[src/rtl/scoreboard_forwarding_unit.sv]
// scoreboard_forwarding_unit
// Tracks in-flight producers between EX and register-file commit and forwards
// their results to consumer source ports. Loads enter not-ready and become
// ready when their data returns at LOAD_STAGE; a consumer that hits a
// not-ready entry raises stall.
// Optional build macro: FWD_STATS_EN adds saturating forward/stall counters.
module scoreboard_forwarding_unit #(
  parameter int XLEN       = 32,
  parameter int NUM_SRC    = 2,
  parameter int DEPTH      = 3,
  parameter int LOAD_STAGE = 2
) (
  input  logic                      clk,
  input  logic                      rst,
  input  logic                      hold,
  input  logic                      flush,
  input  logic                      iss_valid,
  input  logic [4:0]                iss_rd,
  input  logic                      iss_we,
  input  logic                      iss_is_load,
  input  logic [XLEN-1:0]           iss_data,
  input  logic                      ld_valid,
  input  logic [XLEN-1:0]           ld_data,
  input  logic [NUM_SRC*5-1:0]      rs_addr,
  output logic [NUM_SRC-1:0]        fwd_hit,
  output logic [NUM_SRC*XLEN-1:0]   fwd_data,
  output logic                      stall
`ifdef FWD_STATS_EN
  ,
  output logic [31:0]               stat_fwd_cnt,
  output logic [31:0]               stat_stall_cnt
`endif
);

  // Index 0 is entry 1 (youngest); index DEPTH-1 is the oldest entry.
  localparam int LS = LOAD_STAGE - 1;
  // Where a load update lands after a shift; only meaningful when the
  // load stage is not the last entry (otherwise the update leaves with it).
  localparam bit LD_SHIFT_KEEP = (LOAD_STAGE < DEPTH);
  localparam int LS_NEXT       = LD_SHIFT_KEEP ? LOAD_STAGE : DEPTH - 1;

  logic [DEPTH-1:0] valid_q, valid_d;
  logic [DEPTH-1:0] ready_q, ready_d;
  logic [4:0]       rd_q   [DEPTH];
  logic [4:0]       rd_d   [DEPTH];
  logic [XLEN-1:0]  data_q [DEPTH];
  logic [XLEN-1:0]  data_d [DEPTH];

  logic ld_take;
  assign ld_take = ld_valid & valid_q[LS] & ~ready_q[LS];

  // Next entry state: shift/capture when not held, load return applied
  // to the entry's current or shifted position.
  always_comb begin
    valid_d = valid_q;
    ready_d = ready_q;
    rd_d    = rd_q;
    data_d  = data_q;
    if (!hold) begin
      for (int k = DEPTH - 1; k > 0; k--) begin
        valid_d[k] = valid_q[k-1];
        ready_d[k] = ready_q[k-1];
        rd_d[k]    = rd_q[k-1];
        data_d[k]  = data_q[k-1];
      end
      valid_d[0] = iss_valid & iss_we & ~flush & (iss_rd != 5'd0);
      rd_d[0]    = iss_rd;
      data_d[0]  = iss_data;
      ready_d[0] = ~iss_is_load;
      if (ld_take && LD_SHIFT_KEEP) begin
        data_d[LS_NEXT]  = ld_data;
        ready_d[LS_NEXT] = 1'b1;
      end
    end else if (ld_take) begin
      data_d[LS]  = ld_data;
      ready_d[LS] = 1'b1;
    end
  end

  // Entry registers with synchronous reset.
  always_ff @(posedge clk) begin
    if (rst) begin
      valid_q <= '0;
      ready_q <= '0;
      for (int k = 0; k < DEPTH; k++) begin
        rd_q[k]   <= '0;
        data_q[k] <= '0;
      end
    end else begin
      valid_q <= valid_d;
      ready_q <= ready_d;
      rd_q    <= rd_d;
      data_q  <= data_d;
    end
  end

  logic [4:0]      rs_cur;
  logic            found;
  logic            sel_ready;
  logic [XLEN-1:0] sel_data;

  // Per-port lookup: scan oldest to youngest so the youngest match wins.
  always_comb begin
    fwd_hit   = '0;
    fwd_data  = '0;
    stall     = 1'b0;
    rs_cur    = '0;
    found     = 1'b0;
    sel_ready = 1'b0;
    sel_data  = '0;
    for (int i = 0; i < NUM_SRC; i++) begin
      rs_cur    = rs_addr[i*5 +: 5];
      found     = 1'b0;
      sel_ready = 1'b0;
      sel_data  = '0;
      for (int k = DEPTH - 1; k >= 0; k--) begin
        if (valid_q[k] && (rs_cur != 5'd0) && (rd_q[k] == rs_cur)) begin
          found     = 1'b1;
          sel_ready = ready_q[k];
          sel_data  = data_q[k];
        end
      end
      if (found && sel_ready) begin
        fwd_hit[i]               = 1'b1;
        fwd_data[i*XLEN +: XLEN] = sel_data;
      end
      if (found && !sel_ready) begin
        stall = 1'b1;
      end
    end
  end

`ifdef FWD_STATS_EN
  logic [31:0] stat_fwd_cnt_q, stat_fwd_cnt_d;
  logic [31:0] stat_stall_cnt_q, stat_stall_cnt_d;

  // Saturating event counters.
  always_comb begin
    stat_fwd_cnt_d   = stat_fwd_cnt_q;
    stat_stall_cnt_d = stat_stall_cnt_q;
    if ((|fwd_hit) && !hold && (stat_fwd_cnt_q != 32'hFFFF_FFFF)) begin
      stat_fwd_cnt_d = stat_fwd_cnt_q + 32'd1;
    end
    if (stall && (stat_stall_cnt_q != 32'hFFFF_FFFF)) begin
      stat_stall_cnt_d = stat_stall_cnt_q + 32'd1;
    end
  end

  // Counter registers.
  always_ff @(posedge clk) begin
    if (rst) begin
      stat_fwd_cnt_q   <= '0;
      stat_stall_cnt_q <= '0;
    end else begin
      stat_fwd_cnt_q   <= stat_fwd_cnt_d;
      stat_stall_cnt_q <= stat_stall_cnt_d;
    end
  end

  assign stat_fwd_cnt   = stat_fwd_cnt_q;
  assign stat_stall_cnt = stat_stall_cnt_q;
`endif

endmodule

[config.mk]
export PLATFORM = asap7
export DESIGN_NAME = scoreboard_forwarding_unit
export DESIGN_NICKNAME = d
export VERILOG_FILES = /design/src/rtl/scoreboard_forwarding_unit.sv
export SDC_FILE = /design/constraint.sdc
export NUM_CORES = 1
export LEC_CHECK = 0
export BUFFER_PORTS_ARGS = -buffer_cell BUFx3_ASAP7_75t_R
export CAP_MARGIN = 20
export CORE_UTILIZATION = 44
export CORNER = BC
export DETAILED_ROUTE_END_ITERATION = 10
export GPL_ROUTABILITY_DRIVEN = 0
export PLACE_DENSITY = 0.77
export SETUP_SLACK_MARGIN = 10.0
export SYNTH_ARGS = -nofsm -noshare
export SYNTH_HDL_FRONTEND = slang
export SYNTH_SLANG_ARGS = --single-unit
export TNS_END_PERCENT = 5
[constraint.sdc]
# times in ps, capacitances in fF
create_clock -name clk -period 610 [get_ports clk]
set_clock_uncertainty 10 [all_clocks]
set_input_delay 61 -clock clk [delete_from_list [all_inputs] [get_ports clk]]
set_output_delay 61 -clock clk [all_outputs]
set_load 1 [all_outputs]
# --- After elaboration in Yosys (flattened, before gate mapping) ---
# Cells that the tools add are included.
classes:
  n_bitwise: 8
  n_eq_ne: 6
  mux: 28
  n_reduce_logical: 21
op_table:
  columns: ["op", "count"]
  rows:
  - ["$mux W32", 10]
  - ["$eq A5 B5 Y1", 6]
  - ["$mux W1", 18]
  - ["$logic_and A1 B1 Y1", 16]
  - ["$reduce_bool A5 Y1", 3]
  - ["$and A1 B1 Y1", 5]
  - ["$not A1 Y1", 3]
  - ["$logic_not A1 Y1", 2]
totals:
  regBits: 117
  word_cells: 72
  in_bits: 87
  output_inout_bits: 67

# --- Depth between registers and ports, before layout ---
# Gate-level depths: netlist of run 1.
depth:
  word_depth: 10
  ltp_mapped: 9
  depth_no_buf: 7

# --- Least setup slack after synthesis of run 1 ---
# No wires, ideal clock.
synth_path:
  path_kind: "input to output"
  startpoint: "input rs_addr[3]"
  endpoint: "output fwd_data[10]"
  path_slack_ps: 319.7
  arrival_ps: 219.3
  t_required_ps: 539.0
  n_path_buf: 2
  stages: 9
  path_cell_list: "XOR2x2 > AND4x1 > AND4x1 > BUFx3 > AOI21x1 > AO22x2 > INVx3 > BUFx4f > AND3x1"
synth_via:
  elab_chain_len: 8
  word_cells_on_any_way: 21
  cone_classes: "eq/ne (3); mux (10); reduce/logical (8)"
synth_lines:
  columns: ["element", "line", "source"]
  rows:
  - ["start: declaration", "24", "input logic [NUM_SRC*5-1:0] rs_addr,"]
  - ["$reduce_bool A5 Y1", "117", "if (valid_q[k] && (rs_cur != 5'd0) && (rd_q[k] == rs_cur)) begin"]
  - ["$logic_and A1 B1 Y1 (2 in a row)", "117", null]
  - ["$mux W1 (3 in a row)", "117", null]
  - ["$logic_and A1 B1 Y1", "123", "if (found && sel_ready) begin"]
  - ["$mux W32 (*)", "123", null]
  - ["end: declaration", "26", "output logic [NUM_SRC*XLEN-1:0] fwd_data,"]
# Mark *: on every way between the ends. The rest lies on a longest branch, timed or not.

# --- Worst setup path in the final report of run 1 ---
layout_path:
  startpoint: "register rd_q[8] in the netlist's numbering"
  endpoint: "output fwd_data[38]"
layout_via:
  elab_chain_len: 6
  word_cells_on_any_way: 10
  cone_classes: "eq/ne (1); mux (7); reduce/logical (2)"
layout_lines:
  columns: ["element", "line", "source"]
  rows:
  - ["start: declaration", "44", "logic [4:0] rd_q [DEPTH];"]
  - ["start signal: assignment", "92", "rd_q <= rd_d;"]
  - ["$eq A5 B5 Y1 (*)", "117", null]
  - ["$logic_and A1 B1 Y1 (*)", "117", null]
  - ["$mux W1 (2 in a row)", "117", null]
  - ["$logic_and A1 B1 Y1", "123", null]
  - ["$mux W32 (*)", "123", null]
# Marked as above.

==> results.sh, run 1 <==
export IMPL_drt_iter0_markers=259
export IMPL_critical_path_class="flop to primary output"
export IMPL_synth_distinct_cells=30
export IMPL_grt_overflow_total=0
export IMPL_fin_area_um2=124.8
export IMPL_powerDensity_mw_per_mm2=6687
export IMPL_post_synth_top_count_cell="NAND2x1"
export IMPL_maxSlewHeadroom=0.1759
export IMPL_setup_tns_final_ps=0
export IMPL_yosysWarningCount=1
export IMPL_grt_use_total=0.1001
export IMPL_ios=154
export IMPL_dr_wl_m4_um=286
export IMPL_clock_sinks=117
export IMPL_wl_per_cell_um=2.503
export IMPL_numCtsBuffers=17
export IMPL_synth_ff_latch_count=117
export IMPL_clk_latency_ps=61
export IMPL_outcome="finished clean"
export IMPL_area_sequential_um2=34.12
export IMPL_post_drt_via_cell_ratio=8.052
export IMPL_ys_async_sr_fraction=0
export IMPL_critPathCaptureType="primary output"
export IMPL_synth_ff_type="DFFHQNx1"
export IMPL_die_w_um=17.61
export IMPL_num_fill_cells=1213
export IMPL_multi_input_area_um2=63.19
export IMPL_cp_arrival_ps=400
export IMPL_synth_seq_area_share=0.3180
export IMPL_dp_hpwl_um=1695
export IMPL_drive_gt1_frac=0.4492
export IMPL_die_area_um2=310.3
export IMPL_nets=989
export IMPL_worstPathRequired_ps=539
export IMPL_power_leakage_nw=78.39
export IMPL_dr_pass1_iters=4
export IMPL_whs_ps=8.139
export IMPL_hold_class="primary input to flop"
export IMPL_drv_slew=0
export IMPL_route_m3_wl_um=1210
export IMPL_grt_pass1_wl_um=3951
export IMPL_period_minus_slack_ps=471.1
export IMPL_place_area_um2=119.0
export IMPL_core_area_um2=239.3
export IMPL_cts_root_buf="BUFx4"
export IMPL_area_growth_synth_to_final_pct=16.35
export IMPL_postCtsSetupRepairBufs=0
export IMPL_synthCells=803
export IMPL_vias=8286
export IMPL_post_route_util=0.5215
export IMPL_routed_top_layer="M5"
export IMPL_routed_wirelength_um=2576
export IMPL_synthTopCellsByArea="DFFHQNx1 (32%), AOI211x1 (16%), OA211x2 (13%)"
export IMPL_tightestPinTransition_ps=263.7
export IMPL_tritoncts="done"
export IMPL_port_buffer_count=153
export IMPL_cts_hold_buf=0
export IMPL_path_clk_slew_ps=12
export IMPL_hold_violations=0
export IMPL_drc=0
export IMPL_critPathLaunchType="flop"
export IMPL_dieHeight_um=17.61
export IMPL_antenna_left=0
export IMPL_grt_setup_unrepaired="false"
export IMPL_grt_pass1_vias=7617
export IMPL_cap_violations=0
export IMPL_cts_htree_levels=4
export IMPL_rows=57
export IMPL_yosys_area_top_type="DFFHQNx1"
export IMPL_fmax_mhz=2123
export IMPL_setup_viol=0
export IMPL_crit_fanout=32
export IMPL_fin_ws_ps=138.9
export IMPL_synth_top_cells_by_count="NAND2x1 (118), DFFHQNx1 (117), OA211x2 (117)"
export IMPL_insertedDiodeCount=0
export IMPL_synth_area_um2=107.3
export IMPL_grt_max_degree=101
export IMPL_ctsLongestPathBuffers=2
export IMPL_synth_top_cell_area_share=0.3180
export IMPL_vdd_ir_drop_max_v=0.001865
export IMPL_wirelength_m2_um=988
export IMPL_cts_resized_gates=0
export IMPL_syn_nets=890
export IMPL_dp_worst_setup_slack_ps=185.3
export IMPL_syn_avg_cell_area_um2=0.1336
export IMPL_initial_utilization=0.4482
export IMPL_period_share=0.7723
-- logic make-up (layout without fill, tap and decap cells) --
family                    count (synthesis)  in the layout  synth area share
AOI/OAI and AO/OA                       316            316            0.3967
and+or+nand+nor                         177            177            0.1481
buffers and inverters                   164            276           0.09323
xor gates and xnor gates                 29             29           0.04390
DFF                                     117            117            0.3180
-- cells in the final DEF (no fill, tap or decap), drive strengths merged, types with 3 or more instances in the layout --
master and instances:
AND2 3, AND3 33, AND4 7, AO221 32, AOI211 96, BUF 186, DFFHQN 117, INV 90
NAND2 118, OA21 64, OA211 117, OR3 3, OR4 3, OR5 3, XNOR2 9, XOR2 20
-- sequential cells by signal, indices dropped and copies added (netlist names) --
signal,flops
valid_q,3
rd_q,15
data_q,96
ready_q,3
-- worst paths after layout --
check	start	end	slack, ps	depth (start not counted)
worst min register to register	data_q[7]	data_q[7]	35	1
worst min-delay path	iss_data[19]	data_q[83]	8	2
worst max-delay path	rd_q[8]	fwd_data[38]	139	7
worst max register to register	valid_q[1]	data_q[44]	322	6
-- worst max-delay path, cell delays in order (launching register included) --
cell and delay (ps):
DFFHQNx1 47, XNOR2x1 19, OR4x1 28, OR4x1 61, NAND2x1 107, OA21x2 36
AOI211x1 8, BUFx3 19
-- final cells by class --
type,instances,share of cell area
clock buffer,24,0.04182
sequential,117,0.2733
multi-input combinational,522,0.5063
tap,114,0.02663
clock inverter,8,0.005140
timing repair buffer,162,0.1177
inverter,82,0.02909
-- power by group --
part | leakage, nW | internal (mW) | switching (mW)
logic | 54.1 | 0.0649 | 0.0479
clock network | 5.48 | 0.248 | 0.136
registers | 18.8 | 0.312 | 0.0261
-- per-stage QoR --
stage	instances	power (mW)
2_1_floorplan	803	0.4260
3_3_place_gp	995	0.4547
3_5_place_dp	997	0.4567
4_1_cts	1029	0.8360
5_1_grt	1029	0.8533
6_report	1029	0.8346
-- routing by layer --
metal | track usage | vias up
M7 | 0 | -
M6 | 0 | 0
M5 | 0.02831 | 0
M4 | 0.02991 | 108
M3 | 0.1940 | 572
M2 | 0.2372 | 4493
M1 | - | 3113
No activity file was read; power rests on OpenSTA's default activity.
==> run 2: changes to the inputs <==
- clock period: 610 -> 480 ps (I/O delays scaled with it)
==> run 2 against run 1 <==
Against the previous run: worst hold slack got worse by 0.84 ps; via count is 1.0% higher; die area unchanged; register-to-register slack got worse by 120 ps; sequential share of layout area decreased by 0.75 points; critical path type unchanged.
==> results.sh, run 2 (synthesis gave the netlist of run 1 again) <==
export IMPL_wl_per_cell_um=2.406
export IMPL_core_area_um2=239.3
export IMPL_nets=1030
export IMPL_ios=154
export IMPL_maxSlewHeadroom=0.3015
export IMPL_cp_arrival_ps=351
export IMPL_critical_path_class="flop to primary output"
export IMPL_grt_use_total=0.1000
export IMPL_vdd_ir_drop_max_v=0.002791
export IMPL_tritoncts="done"
export IMPL_largest_reg_flops=96
export IMPL_post_route_util=0.5361
export IMPL_dp_hpwl_um=1695
export IMPL_drt_iter0_markers=255
export IMPL_regMostFlops="data_q"
export IMPL_fin_area_um2=128.3
export IMPL_sequentialPowerShare=0.381
export IMPL_area_growth_synth_to_final_pct=19.61
export IMPL_power_leakage_nw=80.92
export IMPL_clk_latency_ps=61
export IMPL_cts_resized_gates=0
export IMPL_power_frac_comb=0.131
export IMPL_hold_class="primary input to flop"
export IMPL_clock_sinks=117
export IMPL_vias=8369
export IMPL_whs_ps=7.296
export IMPL_fmax_mhz=2447
export IMPL_initial_utilization=0.4482
export IMPL_routed_wirelength_um=2572
export IMPL_grt_overflow_total=0
export IMPL_setup_tns_final_ps=0
export IMPL_swShare=0.2367
export IMPL_grt_pass1_vias=7786
export IMPL_drv_slew=0
export IMPL_tightestPinTransition_ps=223.5
export IMPL_die_area_um2=310.3
export IMPL_die_w_um=17.61
export IMPL_period_share=0.8514
export IMPL_fin_ws_ps=71.34
export IMPL_crit_fanout=34
export IMPL_port_buffer_count=153
export IMPL_worstPathRequired_ps=422
export IMPL_hold_violations=0
export IMPL_cts_root_buf="BUFx4"
export IMPL_post_drt_via_cell_ratio=7.829
export IMPL_final_cell_mix="BUFx3 (162), NAND2x1 (118), OA211x2 (117), DFFHQNx1 (117), AOI211x1 (96)"
export IMPL_dieHeight_um=17.61
export IMPL_setup_viol=0
export IMPL_rows=57
export IMPL_drc=0
export IMPL_grt_setup_unrepaired="false"
export IMPL_outcome="finished clean"
export IMPL_postCtsSetupRepairBufs=0
export IMPL_ctsLongestPathBuffers=2
export IMPL_critPathCaptureType="primary output"
export IMPL_path_clk_slew_ps=12
export IMPL_antenna_left=0
export IMPL_dp_worst_setup_slack_ps=115.6
export IMPL_period_minus_slack_ps=408.7
export IMPL_numCtsBuffers=17
export IMPL_place_area_um2=118.9
export IMPL_pwr_share_clk=0.487
export IMPL_drive_gt1_frac=0.4723
export IMPL_final_common_cell="BUFx3"
export IMPL_cts_hold_buf=38
export IMPL_powerDensity_mw_per_mm2=8781
export IMPL_dr_pass1_iters=4
export IMPL_intPower_mw=0.8600
export IMPL_grt_max_degree=113
export IMPL_reg_largest_list="data_q: 96 flops, rd_q: 15 flops"
export IMPL_p_switching_mw=0.2667
export IMPL_critPathLaunchType="flop"
export IMPL_grt_pass1_wl_um=3958
export IMPL_cts_htree_levels=4
export IMPL_cap_violations=0
export IMPL_insertedDiodeCount=0
## run 2: cell count changes in the layout (fill, tap and decap cells not counted), sizes merged
cell  delta
BUF     +43
INV      -3
## run 2: path summary, 6_finish.rpt
path	depth (start not counted)	slack (ps)	endpoint	from
min reg2reg	1	35	data_q[2]	data_q[2]
max	9	71	fwd_data[50]	rd_q[8]
max reg2reg	6	205	data_q[24]	valid_q[1]
min	4	7	data_q[8]	ld_data[8]
## run 2: cell type report
| cell class | count | area [um^2] |
|---|---|---|
| Tap cell | 114 | 3.324 |
| Clock inverter | 5 | 0.4228 |
| Clock buffer | 26 | 6.255 |
| Timing Repair Buffer | 203 | 17.38 |
| Multi-Input combinational cell | 522 | 63.19 |
| Sequential cell | 117 | 34.12 |
| Inverter | 82 | 3.630 |
| Fill cell | 1194 | 111.0 |
## run 2: stage by stage
step                total power [mW]  cells
floorplan                     0.5414    803
global placement              0.5767   1000
detailed placement            0.5778   1000
CTS                            1.129   1069
global route                   1.151   1069
finish                         1.127   1069
## run 2: power groups by stage
stage	Clock (mW)	Combinational (mW)	Sequential [mW]
3_5_place_dp	0	0.139	0.439
5_1_grt	0.566	0.154	0.431
4_1_cts	0.553	0.146	0.430
2_1_floorplan	0	0.108	0.434
3_3_place_gp	0	0.138	0.439
6_report	0.549	0.148	0.430
## run 2: per-layer routing
metal / wire [um] / track usage / vias up
M3: 1216 / 0.1951 / 561
M5: 95 / 0.02910 / 0
M1: - / - / 3197
M2: 974 / 0.2329 / 4506
M7: 0 / 0 / -
M4: 285 / 0.03234 / 105
M6: 0 / 0 / 0
## run 2: critical path, cell delays in order (launching register included)
cell	delay (ps)
DFFHQNx1	47
XNOR2x1	20
OR4x1	28
OR4x1	35
BUFx3	33
NAND2x1	21
BUFx3	38
OA21x2	27
AOI211x1	8
BUFx3	19
==> run 3: changes to the inputs <==
- CAP_MARGIN: 20 -> unset
- CORE_UTILIZATION: 44 -> 57
- PLACE_DENSITY: 0.77 -> 0.92
==> run 3 against run 2 <==
Against the previous run: sequential power hardly changed; critical endpoint is now fwd_data[38]; first-iteration DRC count increased by 13%; via count increased by 1.7%; worst hold slack better by 0.079 ps.
==> results.sh, run 3 (synthesis gave the netlist of run 1 again) <==
export IMPL_outcome="finished clean"
export IMPL_drv_slew=0
export IMPL_area_sequential_um2=34.12
export IMPL_p_switching_mw=0.2556
export IMPL_ios=154
export IMPL_reg_largest_list="data_q: 96 flops, rd_q: 15 flops"
export IMPL_grtUsagem2=0.2741
export IMPL_hold_class="primary input to flop"
export IMPL_grt_overflow_total=0
export IMPL_whs_ps=7.375
export IMPL_critPathLaunchType="flop"
export IMPL_maxSlewHeadroom=0.2755
export IMPL_crit_top_cell="OR4x1"
export IMPL_grt_use_m3=0.2502
export IMPL_pwr_share_clk=0.452
export IMPL_intPower_mw=0.7991
export IMPL_core_area_um2=184.4
export IMPL_multi_input_area_um2=63.19
export IMPL_dieHeight_um=15.72
export IMPL_tritoncts="done"
export IMPL_clk_latency_ps=61
export IMPL_crit_fanout=34
export IMPL_cts_root_buf="BUFx4"
export IMPL_cts_hold_buf=38
export IMPL_period_minus_slack_ps=420.2
export IMPL_cap_violations=0
export IMPL_num_fill_cells=832
export IMPL_critPathCaptureType="primary output"
export IMPL_swShare=0.2423
export IMPL_wl_per_cell_um=2.417
export IMPL_hold_depth=4
export IMPL_area_growth_synth_to_final_pct=18.16
export IMPL_numCtsBuffers=17
export IMPL_p_total_mw=1.055
export IMPL_drc=0
export IMPL_antenna_left=0
export IMPL_hold_violations=0
export IMPL_insertedDiodeCount=0
export IMPL_timing_critical_path_slowest_cell_delay_ps=67
export IMPL_dp_hpwl_um=1645
export IMPL_regMostFlops="data_q"
export IMPL_post_route_util=0.6873
export IMPL_drt_iter0_markers=288
export IMPL_grt_max_degree=103
export IMPL_slowest_stage="AO31x2"
export IMPL_cts_resized_gates=0
export IMPL_worstPathRequired_ps=422
export IMPL_tightestPinTransition_ps=231.8
export IMPL_dr_pass1_iters=4
export IMPL_vias=8513
export IMPL_grt_pass1_wl_um=3911
export IMPL_initial_utilization=0.5817
export IMPL_largest_reg_flops=96
export IMPL_ctsLongestPathBuffers=2
export IMPL_rr_worst_depth=6
export IMPL_setup_viol=0
export IMPL_grtUsagem4=0.03960
export IMPL_nets=1028
export IMPL_post_drt_via_cell_ratio=8.077
export IMPL_r2r_end="data_q[45]"
export IMPL_clock_sinks=117
export IMPL_final_cell_mix="BUFx3 (161), NAND2x1 (118), OA211x2 (117), DFFHQNx1 (117), AOI211x1 (96)"
export IMPL_ff2ff_setup_slack_ps=196
export IMPL_power_leakage_nw=79.64
export IMPL_path_cells="XNOR2x1, OR4x1, OR4x1, NAND3x1, AO31x2, AOI211x1, BUFx3"
export IMPL_cp_arrival_ps=362
export IMPL_period_share=0.8754
export IMPL_path_clk_slew_ps=12
export IMPL_powerDensity_mw_per_mm2=8322
export IMPL_top_usage_layer="M2"
export IMPL_grt_setup_unrepaired="false"
export IMPL_grt_use_total=0.1242
export IMPL_vdd_ir_drop_max_v=0.003891
export IMPL_r2r_start="valid_q[1]"
export IMPL_die_w_um=15.72
export IMPL_grt_pass1_vias=7778
export IMPL_postCtsSetupRepairBufs=0
export IMPL_routed_wirelength_um=2548
export IMPL_crit_end="fwd_data[38]"
export IMPL_critical_path_class="flop to primary output"
export IMPL_cts_htree_levels=4
export IMPL_port_buffer_count=153
export IMPL_final_common_cell="BUFx3"
export IMPL_die_area_um2=247.1
export IMPL_fmax_mhz=2380
export IMPL_setup_tns_final_ps=0
export IMPL_rows=50
export IMPL_sequentialPowerShare=0.408
export IMPL_power_frac_comb=0.140
export IMPL_critPathLaunch="rd_q[8]"
export IMPL_drive_gt1_frac=0.4717
run 3: changes by cell type in the layout (fill, tap and decap cells not counted), sizes merged:
cell	change
INV	-1
run 3: power by group through the flow:
stage	sequential, mW	clock [mW]	combinational, mW
floorplan	0.434	0	0.108
global placement	0.439	0	0.137
detailed placement	0.439	0	0.139
CTS	0.430	0.479	0.146
global route	0.431	0.492	0.153
finish	0.430	0.477	0.148
run 3: stage by stage:
| stage | instance area (um^2) | worst slack (ps) | cells |
|---|---|---|---|
| global route | 126.8 | 48.45 | 1054 |
| detailed placement | 118.2 | 115.2 | 984 |
| finish | 126.8 | 59.81 | 1054 |
| CTS | 126.8 | 63.76 | 1054 |
| global placement | 118.2 | 121.0 | 984 |
| floorplan | 107.3 | 213.9 | 803 |
run 3: cell type report:
class	instances	share of cell area
well taps	100	0.02300
clock inverters	4	0.002300
flip-flops and latches	117	0.2692
inverters	82	0.02864
clock buffers	28	0.04313
repair buffers	201	0.1353
multi-input cells	522	0.4985
run 3: worst max-delay path, delay by kind of cell (launching register included):
| kind | cells | cell delay [ps] |
|---|---|---|
| AND/OR/NAND/NOR | 3 | 113 |
| XOR/XNOR | 1 | 20 |
| AO/OA/AOI/OAI | 2 | 89 |
| flip-flops | 1 | 46 |
| buffers and inverters | 1 | 20 |
run 3: worst min-delay path by stage:
stage | slack, ps | startpoint | end
2_1_floorplan | 33 | data_q[0] | data_q[0]
3_3_place_gp | 34 | data_q[7] | data_q[7]
3_5_place_dp | 34 | data_q[23] | data_q[23]
4_1_cts | 5 | ld_data[23] | data_q[55]
5_1_grt | 4 | iss_data[26] | data_q[90]
6_report | 7 | ld_data[6] | data_q[6]
run 3: metal layers:
| metal | wire, um | part of all wire | vias to the layer above |
|---|---|---|---|
| M6 | 2 | 0.00078 | 0 |
| M2 | 854 | 0.34 | 4497 |
| M4 | 312 | 0.12 | 133 |
| M5 | 114 | 0.045 | 2 |
| M1 | - | - | 3193 |
| M7 | 0 | 0 | - |
| M3 | 1264 | 0.50 | 688 |
